===== config.mk =====
export PLATFORM = asap7
export DESIGN_NAME = spi_frame_sequencer
export DESIGN_NICKNAME = d
export VERILOG_FILES = /design/src/rtl/spi_seq_pkg.sv /design/src/rtl/spi_bit_cnt.sv /design/src/rtl/spi_frame_sequencer.sv
export SDC_FILE = /design/constraint.sdc
export NUM_CORES = 1
export LEC_CHECK = 0
export BUFFER_PORTS_ARGS = -buffer_cell BUFx2_ASAP7_75t_R
export CORE_UTILIZATION = 52
export CORNER = BC
export DETAILED_ROUTE_END_ITERATION = 16
export PLACE_DENSITY_LB_ADDON = 0.12
export SLEW_MARGIN = 20
export SYNTH_ARGS = -nofsm -noshare
export SYNTH_HDL_FRONTEND = slang
export SYNTH_HIERARCHICAL = 1
export SYNTH_MINIMUM_KEEP_SIZE = 0
export SYNTH_SLANG_ARGS = --single-unit

===== constraint.sdc =====
# times in ps, capacitances in fF
create_clock -name sck -period 270 [get_ports sck]
set_input_delay 40.5 -clock sck [delete_from_list [all_inputs] [get_ports sck]]
set_output_delay 40.5 -clock sck [all_outputs]
set_load 10 [all_outputs]

===== src/rtl/spi_seq_pkg.sv =====
// Shared types for spi_frame_sequencer: FSM states, opcodes, the strobe bundle
// and the debug view. Burst behaviour is selected in the top by SPI_SEQ_BURST_EN.
package spi_seq_pkg;

  localparam int BYTE_BITS = 8;
  localparam int CNT_W     = $clog2(BYTE_BITS);

  localparam logic [7:0] OP_WRITE = 8'h02;
  localparam logic [7:0] OP_READ  = 8'h03;

  typedef enum logic [3:0] {
    IDLE  = 4'd0,
    CMD   = 4'd1,
    ADDR  = 4'd2,
    WDATA = 4'd3,
    WRITE = 4'd4,
    RD    = 4'd5,
    LDTX  = 4'd6,
    TXSH  = 4'd7,
    HOLD  = 4'd8
  } state_t;

  typedef struct packed {
    logic load_cbuf;
    logic latch_a;
    logic dec_a;
    logic rst_a;
    logic latch_rx;
    logic dec_rx;
    logic rst_rx;
    logic load_tx;
    logic shift_tx;
    logic dec_tx;
    logic rst_tx;
    logic re;
    logic we;
  } strobes_t;

  typedef struct packed {
    state_t             state;
    logic [CNT_W-1:0]   bit_cnt;
  } dbg_t;

  // Strobe pattern held for the whole time the FSM sits in state s.
  function automatic strobes_t state_strobes(input state_t s);
    strobes_t st;
    st = '0;
    case (s)
      IDLE: begin
        st.rst_a  = 1'b1;
        st.rst_rx = 1'b1;
        st.rst_tx = 1'b1;
      end
      CMD:   st.load_cbuf = 1'b1;
      ADDR: begin
        st.latch_a = 1'b1;
        st.dec_a   = 1'b1;
      end
      WDATA: begin
        st.latch_rx = 1'b1;
        st.dec_rx   = 1'b1;
      end
      WRITE: begin
        st.we     = 1'b1;
        st.rst_rx = 1'b1;
      end
      RD:    st.re = 1'b1;
      LDTX: begin
        st.load_tx = 1'b1;
        st.rst_tx  = 1'b1;
      end
      TXSH: begin
        st.shift_tx = 1'b1;
        st.dec_tx   = 1'b1;
      end
      default: st = '0;
    endcase
    return st;
  endfunction

  function automatic logic is_byte_phase(input state_t s);
    return (s == CMD) || (s == ADDR) || (s == WDATA) || (s == TXSH);
  endfunction

endpackage


===== src/rtl/spi_bit_cnt.sv =====
// Down-counter that times one byte phase: load to BYTE_BITS-1, decrement per sck,
// terminal count when it reaches zero.
module spi_bit_cnt
  import spi_seq_pkg::*;
(
  input  logic             sck,
  input  logic             rst,
  input  logic             i_load,
  input  logic             i_dec,
  output logic [CNT_W-1:0] o_cnt,
  output logic             o_tc
);

  logic [CNT_W-1:0] r_cnt;

  always_ff @(posedge sck) begin
    if (!rst) begin
      r_cnt <= '0;
    end else if (i_load) begin
      r_cnt <= CNT_W'(BYTE_BITS - 1);
    end else if (i_dec) begin
      r_cnt <= r_cnt - 1'b1;
    end
  end

  assign o_cnt = r_cnt;
  assign o_tc  = (r_cnt == '0);

endmodule


===== src/rtl/spi_frame_sequencer.sv =====
// SPI slave frame sequencer: CMD/ADDR/data byte phases driving SRAM strobes.
// Define SPI_SEQ_BURST_EN to keep streaming bytes with address increment until ss_n rises.
module spi_frame_sequencer
  import spi_seq_pkg::*;
(
  input  logic       sck,
  input  logic       rst,
  input  logic       ss_n,
  input  logic [7:0] cmd,
  output logic       load_cbuf,
  output logic       latch_a,
  output logic       dec_a,
  output logic       rst_a,
  output logic       latch_rx,
  output logic       dec_rx,
  output logic       rst_rx,
  output logic       load_tx,
  output logic       shift_tx,
  output logic       dec_tx,
  output logic       rst_tx,
  output logic       re,
  output logic       we,
  output logic       addr_inc,
  output logic       busy,
  output logic       bad_cmd,
  output dbg_t       o_dbg
);

  state_t           r_state;
  state_t           w_nxt;
  strobes_t         r_stb;
  logic             r_busy;
  logic             r_bad_cmd;
  logic             w_set_bad;
  logic [CNT_W-1:0] w_cnt;
  logic             w_tc;
  logic             w_in_byte;
  logic             w_cnt_load;
  logic             w_cnt_dec;

  // Counter reloads whenever we are outside a byte phase or finishing one,
  // so every phase starts at BYTE_BITS-1 without explicit entry logic.
  assign w_in_byte  = is_byte_phase(r_state);
  assign w_cnt_dec  = w_in_byte && !w_tc;
  assign w_cnt_load = !w_cnt_dec;

  spi_bit_cnt u_bit_cnt (
    .sck    (sck),
    .rst    (rst),
    .i_load (w_cnt_load),
    .i_dec  (w_cnt_dec),
    .o_cnt  (w_cnt),
    .o_tc   (w_tc)
  );

  always_comb begin
    w_nxt     = r_state;
    w_set_bad = 1'b0;
    if (r_state != IDLE && ss_n) begin
      w_nxt = IDLE;
    end else begin
      case (r_state)
        IDLE:  if (!ss_n) w_nxt = CMD;
        CMD:   if (w_tc) w_nxt = ADDR;
        ADDR: begin
          if (w_tc) begin
            if (cmd == OP_WRITE) begin
              w_nxt = WDATA;
            end else if (cmd == OP_READ) begin
              w_nxt = RD;
            end else begin
              w_nxt     = HOLD;
              w_set_bad = 1'b1;
            end
          end
        end
        WDATA: if (w_tc) w_nxt = WRITE;
`ifdef SPI_SEQ_BURST_EN
        WRITE: w_nxt = WDATA;
`else
        WRITE: w_nxt = HOLD;
`endif
        RD:    w_nxt = LDTX;
        LDTX:  w_nxt = TXSH;
`ifdef SPI_SEQ_BURST_EN
        TXSH:  if (w_tc) w_nxt = RD;
`else
        TXSH:  if (w_tc) w_nxt = HOLD;
`endif
        HOLD:  w_nxt = HOLD;
        default: w_nxt = IDLE;
      endcase
    end
  end

`ifdef SPI_SEQ_BURST_EN
  logic r_addr_inc;
  logic w_inc_nxt;

  // Pulse alongside WRITE, and on the final TXSH bit (count 1 now -> 0 next).
  assign w_inc_nxt = (w_nxt == WRITE) ||
                     ((r_state == TXSH) && (w_nxt == TXSH) && (w_cnt == CNT_W'(1)));

  always_ff @(posedge sck) begin
    if (!rst) begin
      r_addr_inc <= 1'b0;
    end else begin
      r_addr_inc <= w_inc_nxt;
    end
  end

  assign addr_inc = r_addr_inc;
`else
  assign addr_inc = 1'b0;
`endif

  // Outputs are registered from the next state so they line up with r_state.
  always_ff @(posedge sck) begin
    if (!rst) begin
      r_state   <= IDLE;
      r_stb     <= state_strobes(IDLE);
      r_busy    <= 1'b0;
      r_bad_cmd <= 1'b0;
    end else begin
      r_state <= w_nxt;
      r_stb   <= state_strobes(w_nxt);
      r_busy  <= (w_nxt != IDLE);
      if (r_state == IDLE && w_nxt == CMD) begin
        r_bad_cmd <= 1'b0;
      end else if (w_set_bad) begin
        r_bad_cmd <= 1'b1;
      end
    end
  end

  assign load_cbuf     = r_stb.load_cbuf;
  assign latch_a       = r_stb.latch_a;
  assign dec_a         = r_stb.dec_a;
  assign rst_a         = r_stb.rst_a;
  assign latch_rx      = r_stb.latch_rx;
  assign dec_rx        = r_stb.dec_rx;
  assign rst_rx        = r_stb.rst_rx;
  assign load_tx       = r_stb.load_tx;
  assign shift_tx      = r_stb.shift_tx;
  assign dec_tx        = r_stb.dec_tx;
  assign rst_tx        = r_stb.rst_tx;
  assign re            = r_stb.re;
  assign we            = r_stb.we;
  assign busy          = r_busy;
  assign bad_cmd       = r_bad_cmd;
  assign o_dbg.state   = r_state;
  assign o_dbg.bit_cnt = w_cnt;

endmodule


# Yosys cells after proc, flatten, opt, wreduce, memory -nomap -nowiden
# Index checks and enable logic that the tools add are counted.
totals:
  reg_bits: 22
  output_inout_bits: 23
  elab_cells: 77
classes:
  n_addsub: 1
  eq_ne: 17
  muxes: 25
  bitwise: 1
  reduce_logical: 16
op_table:
  columns: ["operator", "n"]
  rows:
  - ["$eq A4 B3 Y1 const B", 8]
  - ["$mux W4", 8]
  - ["$pmux W4 S8", 1]
  - ["$eq A4 B2 Y1 const B", 4]
  - ["$eq A8 B2 Y1 const B", 2]
  - ["$mux W1", 12]
  - ["$eq A4 B1 Y1 const B", 2]
  - ["$logic_not A4 Y1", 2]
  - ["$reduce_bool A4 Y1", 2]
  - ["$reduce_or A2 Y1", 4]
  - ["$mux W2", 3]
  - ["$eq A4 B4 Y1 const B", 1]
  - ["$logic_and A1 B1 Y1", 3]
  - ["$logic_not A3 Y1", 1]
  - ["$logic_or A1 B1 Y1", 3]
  - ["$mux W3", 1]
  - ["$sub A3 B1 Y3 const B", 1]
  - ["$logic_not A1 Y1", 1]
  - ["$not A1 Y1", 1]

# Longest topological paths before layout
depth:
  word_depth: 9
  ltp_mapped: 8

# Modules after synthesis
# Netlist, hierarchy kept.
by_module_without_submodules:
  columns: ["module", "instances", "cells_per_inst", "area_each_um2"]
  rows:
  - ["spi_frame_sequencer", 1, 111, 13.005]
  - ["spi_bit_cnt", 1, 15, 2.085]

# Worst setup path before layout
# OpenSTA, ideal clock, no wires.
synth_path:
  path_kind: "reg-to-reg"
  startpoint: "register u_bit_cnt.r_cnt[0], in the netlist u_bit_cnt/o_cnt[0]"
  endpoint: "register r_busy, in the netlist busy"
  setup_time_ps: 15.1
  arrival_ps: 204.3
  required_ps: 254.9
  setup_slack_ps: 50.6
  stages_incl_launch_ff: 8
  synth_period_minus_slack_ps: 219.4
  cell_sequence: "DFFHQNx1 -> AND3x1 -> INVx1 -> AND3x1 -> OR4x1 -> OAI22x1 -> OR2x6 -> OA21x2"
synth_via:
  elab_chain_cells: 5
  word_cells_on_any_way: 8
  cone_classes: "mux: 6; reduce/logical: 2"
synth_rtl:
  columns: ["item", "line", "text"]
  rows:
  - ["start, declared", "spi_bit_cnt.sv:14", "logic [CNT_W-1:0] r_cnt;"]
  - ["start signal, assigned", "spi_bit_cnt.sv:20", "r_cnt <= CNT_W'(BYTE_BITS - 1);"]
  - ["start signal, assigned", "spi_bit_cnt.sv:22", "r_cnt <= r_cnt - 1'b1;"]
  - ["$logic_not A3 Y1 (*)", "spi_bit_cnt.sv:27", "assign o_tc = (r_cnt == '0);"]
  - ["net w_tc", "spi_frame_sequencer.sv:36", "logic w_tc;"]
  - ["$mux W4, on equally long branches", null, null]
  - ["$pmux W4 S8 (*)", "spi_frame_sequencer.sv:62", "case (r_state)"]
  - ["$mux W4 (*)", "spi_frame_sequencer.sv:59", "if (r_state != IDLE && ss_n) begin"]
  - ["$reduce_bool A4 Y1 (*)", "spi_frame_sequencer.sv:127", "r_busy <= (w_nxt != IDLE);"]
  - ["end signal, assigned", "spi_frame_sequencer.sv:127", null]
  - ["end, declared", "spi_frame_sequencer.sv:32", "logic r_busy;"]
# The timed path passes the listed nets; every way through them passes the cells marked *.
# A chain may end at the register's enable or synchronous reset.

# Worst setup path after layout
# Ends and elaborated chain as after synthesis.

==> metrics.md <==
| Metric | Value |
|---|---|
| Int Pwr | 0.186 mW |
| RSZ-0062 raised after global routing | false |
| Worst-margin pin slew | 63.2 ps |
| Residual DRC count | 0 |
| Pwr dens | 15,100 nW/um^2 |
| Post-CTS Setup Bufs | 0 |
| WL M3 | 107 um |
| Starting Density | 55.0% |
| All-Layer GR Usage | 5.55% |
| Flop2flop setup slack | 40 ps |
| DP Worst Slack | 39.3 ps |
| Critical R2R Capture | busy$_SDFF_PN0_ |
| Achievable Freq | 4350 MHz |
| Critical-path top delay cell | DFFHQNx1 |
| Setup ws final | 40.1 ps |
| ANT cells | 0 |
| Sequential fraction of design power | 43.6% |
| Hold path cells | 2 |
| Net count, final | 166 |
| Post-Syn Nets | 137 |
| Hold Path Sink | rst_a$_SDFF_PN1_ |
| Post-synthesis sequential area ratio | 36.7% |
| Post-Syn Area per Cell | 0.120 sq um |
| FF+latch count, synth | 19 |
| Vias in the first global route | 1,026 |
| Async S/R FF share, synth | 0% |
| Most frequent cells in the layout | BUFx2 (35), INVx1 (22), DFFHQNx1 (19) |
| CP cell instances | AND3x1 > INVx1 > AND3x1 > OR4x1 > OAI22x1 > OR2x6 > OA21x2 |
| Final min period | 230 ps |
| CP max stage delay | 51 ps |
| P_sw | 0.0910 mW |
| Synth top area share | 36.7% |
| Drt first pass iters | 2 |
| Cts hold-fix bufs | 0 |
| Core ar. | 27.4 sq um |
| Final wirelength | 230 um |
| Most common cell after layout, fill and taps aside | BUFx2 |
| Post-synth top flop | DFFHQNx1 |
| CP Max Fanout | 8 |
| Clock power share | 26.3% |
| Ranking of synthesized cells by area | DFFHQNx1 (37%), AND3x1 (7.0%), INVx1 (6.4%) |
| Hold Path Class | input port to flop |
| Area Overhead vs Synth | 21.5% |
| Max IR drop VDD | 5.96 mV |
| Root Buffer | BUFx2 |
| Total Power | 0.277 mW |
| Fill count | 147 |
| Hold_sp | rst |
| CTS H-tree lvls | 1 |
| GPL Wtd Cong | 0.468 |
| M2 wire length | 82 um |
| DIE AREA | 54.6 sq um |
| Post-DP HPWL | 198 um |
| Synth warnings | 33 |
| First-pass GRT wire length | 387 um |
| Status | completed |
| Critical Path AT | 259 ps |
| Distinct cells, synth | 33 |
| Critical path required time | 299 ps |
| Comb pwr share | 30.1% |
| Max cap viols | 0 |
| Die span in y | 7.39 um |
| Pin count of the biggest net entering global routing | 14 |
| Setup Skew | 3.01 ps |
| Crit. End Element | flop |
| Clock Latency Late Sink | 34 ps |
| CTS tree | done |
| Synthesized area | 15.1 sq um |
| Type of the worst setup path | flop to flop |
| CTS resizes | 0 |
| Net Sw Frac | 32.9% |
| Grt total ovfl | 0 |
| Final hold vios | 0 |
| DR WL/cell | 1.20 um |
| Max-slew violation count | 0 |
| Clk slew on worst S/H paths | 25 ps |
| Setup Viol. Count Final | 0 |
| Type of origin of the critical path | flop |
| DR vias/cell | 5.57 |
| Via Count | 1,069 |
| CTS buffer count | 3 |
| Final setup TNS | 0 ps |
| LEAKAGE | 11.6 nW |
| Die Wd | 7.39 um |
| TritonCTS sink count | 19 |
| Site Rows | 19 |
| Synthesized instance count | 126 |
| Cells after DPL | 188 |
| Port bufs | 32 |
| Antenna Nets Post-Route | 0 |
| Synth area leader | DFFHQNx1 |
| Reg-to-Reg Start | u_bit_cnt/o_cnt[0]$_SDFFE_PN0P_ |
| Most common cell on crit path | AND3x1 |
| Final worst path period share | 85.1% |
| Slew HR | 80.3% |
| # IOs | 34 |
| Share of layout cells above drive strength 1 | 42.2% |
| WL M4 | 28 um |
| Worst hold slack | 23.4 ps |
| Clock Path Buffers | 2 |
| DRT iter0 DRCs | 11 |
| Finished Layout Cells | 192 |
| Reg2reg path depth | 7 |
==> logic make-up after synthesis <==
group / count (synthesis) / synth area share (%)
AND/OR/NAND/NOR: 45 / 28.7
buffers and inverters: 34 / 12.7
AO/OA/AOI/OAI: 22 / 16.3
flip-flops: 19 / 36.7
XOR/XNOR: 4 / 4.44
adder cells (fa/ha/maj): 1 / 0.870
other: 1 / 0.290
==> worst max-delay path: cells and delay by family (launching register included) <==
| kind | cells | cell delay, ps |
|---|---|---|
| buffers and inverters | 1 | 19 |
| AND/OR/NAND/NOR | 4 | 112 |
| AO/OA/AOI/OAI | 2 | 41 |
| flip-flops | 1 | 51 |
==> through the flow <==
step                      cell area [sq um]  util [%]
final                                  18.3      66.9
after global routing                   18.3      66.9
after CTS                              18.3      66.9
after detailed placement               17.9      65.2
after global placement                 17.9      65.2
after floorplan                        15.1         -
==> metal layers <==
metal / vias to the layer above / share of wire (%) / GRT usage [%]
M5: 0 / 5.2 / 2.45
M6: 0 / 0 / 0
M7: - / 0 / 0
M4: 19 / 12 / 3.03
M1: 455 / - / -
M3: 63 / 47 / 10.8
M2: 532 / 36 / 11.0
==> cell usage after synthesis (2+ instances only) <==
library cell	number
INVx1	22
DFFHQNx1	19
AND3x1	12
AND2x2	8
OA21x2	8
BUFx2	6
NOR2x1	6
OAI21x1	5
OR3x1	4
OR4x1	4
AND4x1	3
AOI21x1	3
BUFx3	2
NAND2x1	2
NOR3x1	2
OR2x2	2
XNOR2x1	2
==> flip-flops by register name (all words and copies together), names as in the netlist <==
name and cells:
we 1, load_cbuf 1, rst_rx 1, latch_rx 1, load_tx 1, busy 1
shift_tx 1, u_bit_cnt/o_cnt 3, latch_a 1, rst_tx 1, bad_cmd 1, r_state 4
rst_a 1, re 1
==> worst max-delay path by stage <==
| stage | from | end | slack (ps) |
|---|---|---|---|
| after floorplan | u_bit_cnt/o_cnt[0]$_SDFFE_PN0P_ | busy$_SDFF_PN0_ | 51 |
| after global placement | u_bit_cnt/o_cnt[0]$_SDFFE_PN0P_ | busy$_SDFF_PN0_ | 44 |
| after detailed placement | u_bit_cnt/o_cnt[0]$_SDFFE_PN0P_ | busy$_SDFF_PN0_ | 39 |
| after CTS | u_bit_cnt/o_cnt[0]$_SDFFE_PN0P_ | busy$_SDFF_PN0_ | 43 |
| after global routing | u_bit_cnt/o_cnt[0]$_SDFFE_PN0P_ | busy$_SDFF_PN0_ | 35 |
| final | u_bit_cnt/o_cnt[0]$_SDFFE_PN0P_ | busy$_SDFF_PN0_ | 40 |
==> cell type report <==
class	count	area, sq um	area share [%]
clock buffer	4	0.452	2.46
inverter	25	1.18	6.44
multi-input combinational	72	7.60	41.4
sequential	19	5.54	30.2
tap	38	1.11	6.04
tie	1	0.0437	0.238
timing repair buffer	33	2.42	13.2
==> power groups by stage <==
stage / Sequential [mW] / Clock [mW] / Combinational (mW)
2_1_floorplan: 0.122 / 0 / 0.0732
5_1_grt: 0.121 / 0.0765 / 0.0861
6_report: 0.121 / 0.0729 / 0.0833
4_1_cts: 0.121 / 0.0738 / 0.0835
3_3_place_gp: 0.125 / 0 / 0.0830
3_5_place_dp: 0.125 / 0 / 0.0834
Power figures use the tool's default switching activity.
